`src/rtl/branch_history_queue_if.sv`:
```
// Interface bundling the push, resolve and rollback signals of the branch
// history queue. The master side (fetch/resolve logic) drives pushes and
// resolves; the slave side (the queue) returns status and the rollback history.
interface branch_history_queue_if #(
    parameter int OBQ_DEPTH = 8,
    parameter int GHT_BIT   = 4,
    parameter int TAG_W     = 4
);
    localparam int CNT_W = $clog2(OBQ_DEPTH) + 1;

    logic               enq_en;
    logic [GHT_BIT-1:0] enq_gh;
    logic [TAG_W-1:0]   enq_tag;
    logic               enq_ready;
    logic               resolve_en;
    logic [TAG_W-1:0]   resolve_tag;
    logic               resolve_mispredict;
    logic               clear_en;
    logic               obq_bh_pred_valid;
    logic [GHT_BIT-1:0] obq_gh_out;
    logic [CNT_W-1:0]   count;
    logic               full;
    logic               empty;
    logic               err_tag;
    logic               err_ovf;

    modport master (
        output enq_en, enq_gh, enq_tag, resolve_en, resolve_tag, resolve_mispredict,
        input  enq_ready, clear_en, obq_bh_pred_valid, obq_gh_out, count, full, empty,
               err_tag, err_ovf
    );

    modport slave (
        input  enq_en, enq_gh, enq_tag, resolve_en, resolve_tag, resolve_mispredict,
        output enq_ready, clear_en, obq_bh_pred_valid, obq_gh_out, count, full, empty,
               err_tag, err_ovf
    );
endinterface

```
`src/rtl/branch_history_queue.sv`:
```
// In-order queue of global-history snapshots, one per predicted branch.
// Branches resolve at the head; a mispredict flushes the whole queue and
// emits the head's history with a one-cycle clear pulse to the predictor.
// Optional feature: define BHQ_PERF_EN to add saturating resolve/mispredict
// counters on perf_resolved / perf_mispred.
module branch_history_queue #(
    parameter int OBQ_DEPTH = 8,
    parameter int GHT_BIT   = 4,
    parameter int TAG_W     = 4
) (
    input  logic                  clock,
    input  logic                  reset,
    branch_history_queue_if.slave bus
`ifdef BHQ_PERF_EN
    ,
    output logic [15:0]           perf_resolved,
    output logic [15:0]           perf_mispred
`endif
);
    localparam int PTR_W = $clog2(OBQ_DEPTH);
    localparam int CNT_W = PTR_W + 1;

    typedef logic [PTR_W-1:0] ptr_t;
    typedef logic [CNT_W-1:0] cnt_t;

    logic [GHT_BIT-1:0] ghMem  [OBQ_DEPTH];
    logic [TAG_W-1:0]   tagMem [OBQ_DEPTH];

    ptr_t               head_q, head_d;
    ptr_t               tail_q, tail_d;
    cnt_t               count_q, count_d;
    logic               clear_q, clear_d;
    logic [GHT_BIT-1:0] ghOut_q, ghOut_d;
    logic               errTag_q, errTag_d;
    logic               errOvf_q, errOvf_d;

    logic isFull;
    logic isEmpty;
    logic resolveLegal;
    logic mispredict;
    logic resolveOk;
    logic pushLegal;

    // Decode this cycle's legal operations and compute next pointer/flag state.
    always_comb begin
        isFull       = (count_q == cnt_t'(OBQ_DEPTH));
        isEmpty      = (count_q == '0);
        resolveLegal = bus.resolve_en & ~isEmpty;
        mispredict   = resolveLegal & bus.resolve_mispredict;
        resolveOk    = resolveLegal & ~bus.resolve_mispredict;
        pushLegal    = bus.enq_en & ~isFull & ~mispredict;

        head_d   = head_q;
        tail_d   = tail_q;
        count_d  = count_q;
        clear_d  = 1'b0;
        ghOut_d  = ghOut_q;
        errTag_d = errTag_q;
        errOvf_d = errOvf_q;

        if (resolveLegal && (bus.resolve_tag != tagMem[head_q])) begin
            errTag_d = 1'b1;
        end
        if ((bus.enq_en && isFull && !mispredict) || (bus.resolve_en && isEmpty)) begin
            errOvf_d = 1'b1;
        end

        if (mispredict) begin
            head_d  = '0;
            tail_d  = '0;
            count_d = '0;
            clear_d = 1'b1;
            ghOut_d = ghMem[head_q];
        end else begin
            if (pushLegal) begin
                tail_d = tail_q + ptr_t'(1);
            end
            if (resolveOk) begin
                head_d = head_q + ptr_t'(1);
            end
            if (pushLegal && !resolveOk) begin
                count_d = count_q + cnt_t'(1);
            end else if (!pushLegal && resolveOk) begin
                count_d = count_q - cnt_t'(1);
            end
        end
    end

    // Control state: pointers, occupancy, rollback pulse/history and sticky errors.
    always_ff @(posedge clock or negedge reset) begin
        if (!reset) begin
            head_q   <= '0;
            tail_q   <= '0;
            count_q  <= '0;
            clear_q  <= 1'b0;
            ghOut_q  <= '0;
            errTag_q <= 1'b0;
            errOvf_q <= 1'b0;
        end else begin
            head_q   <= head_d;
            tail_q   <= tail_d;
            count_q  <= count_d;
            clear_q  <= clear_d;
            ghOut_q  <= ghOut_d;
            errTag_q <= errTag_d;
            errOvf_q <= errOvf_d;
        end
    end

    // Entry storage is written on legal pushes only and is deliberately not reset.
    always_ff @(posedge clock) begin
        if (pushLegal) begin
            ghMem[tail_q]  <= bus.enq_gh;
            tagMem[tail_q] <= bus.enq_tag;
        end
    end

    assign bus.enq_ready         = ~isFull;
    assign bus.full              = isFull;
    assign bus.empty             = isEmpty;
    assign bus.count             = count_q;
    assign bus.clear_en          = clear_q;
    assign bus.obq_bh_pred_valid = clear_q;
    assign bus.obq_gh_out        = ghOut_q;
    assign bus.err_tag           = errTag_q;
    assign bus.err_ovf           = errOvf_q;

`ifdef BHQ_PERF_EN
    logic [15:0] perfResolved_q;
    logic [15:0] perfMispred_q;

    // Saturating counters of legal resolves and legal mispredicts.
    always_ff @(posedge clock or negedge reset) begin
        if (!reset) begin
            perfResolved_q <= '0;
            perfMispred_q  <= '0;
        end else begin
            if (resolveLegal && (perfResolved_q != 16'hFFFF)) begin
                perfResolved_q <= perfResolved_q + 16'd1;
            end
            if (mispredict && (perfMispred_q != 16'hFFFF)) begin
                perfMispred_q <= perfMispred_q + 16'd1;
            end
        end
    end

    assign perf_resolved = perfResolved_q;
    assign perf_mispred  = perfMispred_q;
`endif
endmodule

```
`src/flat_wrapper.sv`:
```
// flat-port wrapper written by rule: the top's interface ports become plain ports
module branch_history_queue_flat 
#(
    parameter int OBQ_DEPTH = 8,
    parameter int GHT_BIT   = 4,
    parameter int TAG_W     = 4
)
  (clock, reset, bus_enq_en, bus_enq_gh, bus_enq_tag, bus_resolve_en, bus_resolve_tag, bus_resolve_mispredict, bus_enq_ready, bus_clear_en, bus_obq_bh_pred_valid, bus_obq_gh_out, bus_count, bus_full, bus_empty, bus_err_tag, bus_err_ovf);
  branch_history_queue_if #(.OBQ_DEPTH(OBQ_DEPTH), .GHT_BIT(GHT_BIT), .TAG_W(TAG_W)) bus_i ();
  input  logic clock;
  input  logic reset;
  input wire logic [$bits(bus_i.enq_en)-1:0] bus_enq_en;
  input wire logic [$bits(bus_i.enq_gh)-1:0] bus_enq_gh;
  input wire logic [$bits(bus_i.enq_tag)-1:0] bus_enq_tag;
  input wire logic [$bits(bus_i.resolve_en)-1:0] bus_resolve_en;
  input wire logic [$bits(bus_i.resolve_tag)-1:0] bus_resolve_tag;
  input wire logic [$bits(bus_i.resolve_mispredict)-1:0] bus_resolve_mispredict;
  output wire logic [$bits(bus_i.enq_ready)-1:0] bus_enq_ready;
  output wire logic [$bits(bus_i.clear_en)-1:0] bus_clear_en;
  output wire logic [$bits(bus_i.obq_bh_pred_valid)-1:0] bus_obq_bh_pred_valid;
  output wire logic [$bits(bus_i.obq_gh_out)-1:0] bus_obq_gh_out;
  output wire logic [$bits(bus_i.count)-1:0] bus_count;
  output wire logic [$bits(bus_i.full)-1:0] bus_full;
  output wire logic [$bits(bus_i.empty)-1:0] bus_empty;
  output wire logic [$bits(bus_i.err_tag)-1:0] bus_err_tag;
  output wire logic [$bits(bus_i.err_ovf)-1:0] bus_err_ovf;
  assign bus_i.enq_en = bus_enq_en;
  assign bus_i.enq_gh = bus_enq_gh;
  assign bus_i.enq_tag = bus_enq_tag;
  assign bus_i.resolve_en = bus_resolve_en;
  assign bus_i.resolve_tag = bus_resolve_tag;
  assign bus_i.resolve_mispredict = bus_resolve_mispredict;
  assign bus_enq_ready = bus_i.enq_ready;
  assign bus_clear_en = bus_i.clear_en;
  assign bus_obq_bh_pred_valid = bus_i.obq_bh_pred_valid;
  assign bus_obq_gh_out = bus_i.obq_gh_out;
  assign bus_count = bus_i.count;
  assign bus_full = bus_i.full;
  assign bus_empty = bus_i.empty;
  assign bus_err_tag = bus_i.err_tag;
  assign bus_err_ovf = bus_i.err_ovf;
  branch_history_queue #(.OBQ_DEPTH(OBQ_DEPTH), .GHT_BIT(GHT_BIT), .TAG_W(TAG_W)) u_core (.clock(clock), .reset(reset), .bus(bus_i));
endmodule
```
`config.mk`:
```
export PLATFORM = asap7
export DESIGN_NAME = branch_history_queue_flat
export DESIGN_NICKNAME = d
export VERILOG_FILES = /design/src/rtl/branch_history_queue_if.sv /design/src/rtl/branch_history_queue.sv /design/src/flat_wrapper.sv
export SDC_FILE = /design/constraint.sdc
export NUM_CORES = 1
export LEC_CHECK = 0
export BUFFER_PORTS_ARGS = -buffer_cell BUFx2_ASAP7_75t_R
export CORE_AREA = 1 1 13.3 13.5
export CORNER = BC
export CTS_CLUSTER_SIZE = 20
export DETAILED_ROUTE_END_ITERATION = 10
export DIE_AREA = 0 0 14.3 14.5
export GPL_TIMING_DRIVEN = 0
export SLEW_MARGIN = 20
export SYNTH_ARGS = -nofsm -noshare
export SYNTH_HDL_FRONTEND = slang
export SYNTH_SLANG_ARGS = --single-unit
```
`constraint.sdc`:
```
# times in ps, capacitances in fF
create_clock -name clock -period 747 [get_ports clock]
set_input_delay 74.7 -clock clock [delete_from_list [all_inputs] [get_ports clock]]
set_output_delay 74.7 -clock clock [all_outputs]
set_load 1 [all_outputs]
```
After elaboration in Yosys (flattened, before gate mapping)
Memory sizes are Yosys's and may differ from the RTL's. A register that Yosys moved wholly into a read port is not among the register bits.
Cells that the tools add are included.
Widths: inputs -> output; s select.
{ "totals": {"register_bits": 13, "ramBits": 64, "input_bits": 17, "elab_cells": 48, "memories": 2} }
{ "memory_table": {"columns": ["memory", "words", "width", "rd", "rd_clocked_by_memory_dff", "wr", "line_no", "rtl"], "rows": [
  ["u_core.ghMem", 8, 4, 1, 1, 1, "branch_history_queue.sv:26", "logic [GHT_BIT-1:0] ghMem [OBQ_DEPTH];"],
  ["u_core.tagMem", 8, 4, 1, 0, 1, "branch_history_queue.sv:27", "logic [TAG_W-1:0] tagMem [OBQ_DEPTH];"]
]} }
{ "classes": {"add_sub_neg": 4, "eq_ne": 2, "n_mux": 10, "n_bitwise": 9, "n_reduce_logical": 15} }
{ "ops": {"columns": ["op", "count"], "rows": [
  ["$mux 3", 4],
  ["$mux 4", 3],
  ["$add 3x1->3 const B", 2],
  ["$logic_and 1x1->1", 6],
  ["$and 1x1->1", 5],
  ["$add 4x1->4 const B", 1],
  ["$eq 4x4->1 const B", 1],
  ["$logic_not 1->1", 4],
  ["$logic_not 4->1", 1],
  ["$ne 4x4->1", 1],
  ["$not 1->1", 4],
  ["$reduce_bool 2->1", 2],
  ["$sub 4x1->4 const B", 1],
  ["$mux 1", 3],
  ["$reduce_bool 3->1", 1],
  ["$logic_or 1x1->1", 1]
]} }

Logic depth before layout (Yosys ltp)
{ "depth": {"ltp_word": 11, "mapped_depth": 12, "depth_no_buf": 8} }

Worst setup path before layout
Ideal clock, no wire load.
{ "synth_timing": {"path_type": "flip-flop to flip-flop", "startpoint": "register u_core.count_q[0], in the netlist u_core.bus.count[0]", "endpoint": "memory u_core.ghMem[5][1]", "arrival_ps": 233.9, "required_ps": 732.0, "slack_ps": 498.1, "stages_incl_launch_ff": 13, "path_buffers": 4, "path_cell_list": "DFFASRHQNx1 -> BUFx6f -> AND4x1 -> BUFx6f -> NOR2x2 -> NAND2x2 -> INVx3 -> OR3x1 -> OR3x1 -> BUFx6f -> BUFx6f -> NAND2x1 -> OA21x2"} }
{ "synth_via": {"elab_chain_cells": 8, "elab_cells_between_ends": 11, "cone_classes": "eq/ne (1); mux (2); bitwise (7); reduce/logical (1)"} }
{ "synth_lines": {"columns": ["element", "line_no", "rtl"], "rows": [
  ["start: declaration", "branch_history_queue.sv:31", "cnt_t count_q, count_d;"],
  ["start signal: assignment", "branch_history_queue.sv:102", "count_q <= count_d;"],
  ["$logic_not 4->1", "branch_history_queue.sv:47", "isEmpty = (count_q == '0);"],
  ["via bus_empty", "flat_wrapper.sv:24", "output wire logic [$bits(bus_i.empty)-1:0] bus_empty;"],
  ["$not 1->1", "branch_history_queue.sv:48", "resolveLegal = bus.resolve_en & ~isEmpty;"],
  ["$and 1x1->1", "branch_history_queue.sv:48", null],
  ["$and 1x1->1", "branch_history_queue.sv:49", "mispredict = resolveLegal & bus.resolve_mispredict;"],
  ["$not 1->1", "branch_history_queue.sv:51", "pushLegal = bus.enq_en & ~isFull & ~mispredict;"],
  ["$and 1x1->1", "branch_history_queue.sv:51", null],
  ["$mux 1", "branch_history_queue.sv:112", "if (pushLegal) begin"],
  ["$mux 1 (not written as such)", "branch_history_queue.sv:113", "ghMem[tail_q] <= bus.enq_gh;"],
  ["end: declaration", "branch_history_queue.sv:26", null]
]} }
The timed path passes the listed nets, and every way through them passes these cells.

Final worst setup path
{ "layout_timing": {"startpoint": "register u_core.count_q[0], in the netlist u_core.bus.count[0]", "endpoint": "memory u_core.ghMem[2][1]"} }
{ "layout_via": {"elab_chain_cells": 8, "elab_cells_between_ends": 11, "cone_classes": "eq/ne (1); mux (2); bitwise (7); reduce/logical (1)"} }
{ "layout_lines": {"columns": ["element", "line_no"], "rows": [
  ["$logic_not 4->1", "branch_history_queue.sv:47"],
  ["$not 1->1", "branch_history_queue.sv:48"],
  ["$and 1x1->1", "branch_history_queue.sv:48"],
  ["$and 1x1->1", "branch_history_queue.sv:49"],
  ["$not 1->1", "branch_history_queue.sv:51"],
  ["$and 1x1->1 *", "branch_history_queue.sv:51"],
  ["$mux 1 *", "branch_history_queue.sv:112"],
  ["$mux 1 (not written as such) *", "branch_history_queue.sv:113"]
]} }
Every way passes the cells marked *; elsewhere a longest branch is shown, timed or not.

==> run summary <==
Dividing the detail-routed wire length by the instance count gives 2.04 um. In the routed design, unresolved DRC markers number 0. The number of placed instances, taps included, is 593. By startpoint and endpoint, the worst setup path is classified as reg2reg.

Clock skew: 2.72 ps. After legalization and detailed placement, the total HPWL measured 846 um. At the worst endpoint, the arrival time is 311 ps. The signal on the critical path passes through BUFx6f -> AND4x1 -> BUFx6f -> NOR2x2 -> NAND2x2 -> INVx3 -> OR3x1 -> OR3x1 -> BUFx3 -> BUFx6f -> NAND2x1 -> OA21x2.

After the first detailed-routing iteration, the DRC count stood at 98. TritonCTS built the clock tree. In this run, synthesis produced a sequential element count of 81. The run gives 0 as the count of maximum capacitance violations.

The number of nets in the final layout was 529; the worst reg-to-reg path cell count was 12. The clock passes through at most 2 buffers. The slowest stage of the critical path is the DFFASRHQNx1_ASAP7_75t_R cell.

The post-route minimum period is 271 ps. The startpoint type of the worst setup path was a flip-flop. For the starting density of the core, the log shows 0.388. For the sum of overflow across all layers after global routing, the log shows 0.

The worst register-to-register path begins at u_core.bus.count[0]. The count of nets left with antenna violations once routing finished came out at 0. The final-layout setup total negative slack is 0 ps. Summing every instance area after synthesis gives 59.0 um2.

Hold violation count in the final report: 0. The setup slack after placement is 460 ps. For this design, the sink count on the clock tree is 81. Setup slack on the critical path of the routed design comes to 476 ps. For the pin with the worst max-slew slack, the measured transition is 68.5 ps. The number of global-route vias before repair came out at 3,740. The static leakage was 40.5 nW. The register area share after synthesis is 0.426, and the critical path data required time is 787 ps. The path class of the tightest hold or removal check is in2async. The worst relative slew slack is 0.786, and the clock-pin slew reported for the worst setup and hold paths after clock tree synthesis is 18 ps. The number of clock buffers inserted by TritonCTS was 9.

Height of the die: 14.5 um. The largest single stage delay on the critical path is 44 ps. The worst flop-to-flop path endpoint is u_core.ghMem[2][1].

The finished cells cover 66.1 um2. The first global-routing pass estimated 1.92 mm of wire. 0 antenna diodes ended up in the layout. The family with the most delay on the worst path was simple AND/OR/NAND/NOR gates. The number of standard cells in the final layout excluding fillers was 609. Post-CTS setup repair buffer count: 0. The run gives 64.6 um2 as the post-place instance area. Of all nets on the critical path, the largest fanout is 10. The power density normalized to cell area was 13,600 nW/um2; the overall die area was 207 um2.

The logs give 31 for the post-synthesis cell type count and 0 for the final-report setup violation count. The flow ran to the end, and the final reports show no timing, DRC or antenna violations. The run gives 2.10 mV as the maximum resistive drop on vdd.

The routed via count is 4,129, and the synthesis warning total is 1. The final layout contains routed wiring with a total length of 1.24 mm. The tools report the count of pins over their slew limit as 0. The total power consumption of the routed design is 0.897 mW. From left edge to right edge, the die measures 14.3 um. In this run the clock root is driven by a BUFx4_ASAP7_75t_R. The region available for standard cell placement spans 152 um2. Counting every instance in the synthesized netlist gives 455. The tools report the CTS H-tree depth as 3. Gates resized during post-CTS repair numbered 0. The most common library cell in the layout ignoring fill and taps is NAND2x1_ASAP7_75t_R. In the layout the commonest cells are NAND2x1_ASAP7_75t_R (71), DFFHQNx1_ASAP7_75t_R (64), BUFx2_ASAP7_75t_R (46). Entering global routing, the biggest net connects 18 pins. In this run the core area contains 46 standard-cell rows.

The number of hold buffers added after CTS was 0. Before antenna repair, the detailed router went through 3 iterations. The clock reaches the later pin of the worst-skew pair after 48 ps. Relative to the synthesized area, the layout overhead comes to 12.0%. The buffering stage count on the worst path with inverters included works out to 5.

Mean instance size in the synthesized netlist: 0.130 um2. The proportion of layout cells with a drive suffix above 1 was 0.338; the utilization after layout was 0.434. Setup repair after global routing left no endpoint under its margin.

The final worst-path cycle share is 0.363, and the all-layer global routing usage is 0.0747. The tools report the final worst hold slack as 30.0 ps. For the fmax, the log shows 3690 MHz. Global placement routability congestion: 0.543. The worst register-to-register path has a setup slack of 476 ps.

The final-layout fill cell count was 806. STA classifies the critical path endpoint as a flip-flop. The run gives 32 as the number of top-level pins.

Among the stages of the critical path, the cell type that occurs most often is BUFx6f_ASAP7_75t_R. Input and output buffers added on the ports amount to 30. Dividing the detail-routed via count by the number of cells gives 6.78.
[cell families (layout without fill, tap and decap cells)]
logic type | Yosys count | in the layout | synth area share
buffers and inverters | 75 | 121 | 0.0867
other | 1 | 17 | 0.000741
XOR/XNOR | 7 | 7 | 0.0190
AO/OA/AOI/OAI | 120 | 120 | 0.205
flip-flops | 81 | 81 | 0.426
AND/OR/NAND/NOR | 171 | 171 | 0.263
[flip-flops by register name, summed over array words and instances, names as in the netlist]
name	flops
u_core.bus.err_tag	1
u_core.tail_q	3
u_core.bus.clear_en	1
u_core.ghMem	32
u_core.bus.err_ovf	1
u_core.head_q	3
u_core.tagMem	32
u_core.bus.count	4
u_core.bus.obq_gh_out	4
[cells in the mapped netlist (all sizes together)]
master	n	area, um2
TIEHI	1	0.0437
AO21	45	3.94
XNOR2	5	0.802
OA211	23	2.68
OR3	32	2.80
NOR2	29	2.60
DFFASRHQN	17	6.44
AO32	1	0.117
OR2	4	0.350
AND2	13	1.14
OAI21	2	0.233
AOI21	1	0.117
AO221	2	0.292
NAND2	72	6.36
BUF	31	3.13
INV	44	1.98
DFFHQN	64	18.7
AND3	7	0.612
AND4	7	0.714
OA21	45	4.59
OA33	1	0.146
AND5	3	0.525
OR4	4	0.408
XOR2	2	0.321
[worst max-delay path by stage]
stage,from,to,slack (ps),cells past startpoint
floorplan,u_core.bus.count[0],u_core.ghMem[5][1],498,12
global placement,bus_resolve_en,u_core.ghMem[2][1],460,11
detailed placement,bus_resolve_en,u_core.ghMem[2][2],460,11
CTS,u_core.bus.count[0],u_core.ghMem[2][2],480,12
global route,u_core.bus.count[0],u_core.ghMem[2][2],468,12
finish,u_core.bus.count[0],u_core.ghMem[2][1],476,12
[final cells by class]
cell class                      count  area [um2]  area share
Buffer                             31        3.13      0.0474
Clock buffer                       13        1.33      0.0201
Clock inverter                      3       0.190     0.00287
Inverter                           44        1.98      0.0300
Multi-Input combinational cell    298        28.7       0.435
Sequential cell                    81        25.1       0.380
Tap cell                           92        2.68      0.0406
Tie cell                           17       0.744      0.0113
Timing Repair Buffer               30        2.19      0.0331
[routing by layer]
layer,vias to the layer above,routed length (um),global-route usage
M1,1611,-,-
M2,2312,553,0.182
M3,178,579,0.142
M4,28,82,0.0191
M5,0,28,0.0215
M6,0,0,0
M7,-,0,0
[power by group]
| group | total (mW) | switching (mW) | internal, mW |
|---|---|---|---|
| Sequential | 0.361 | 0.0612 | 0.300 |
| Clock | 0.0985 | 0.0568 | 0.0417 |
| Combinational | 0.437 | 0.191 | 0.246 |
Note: power is estimated with default switching activity, not from simulation.
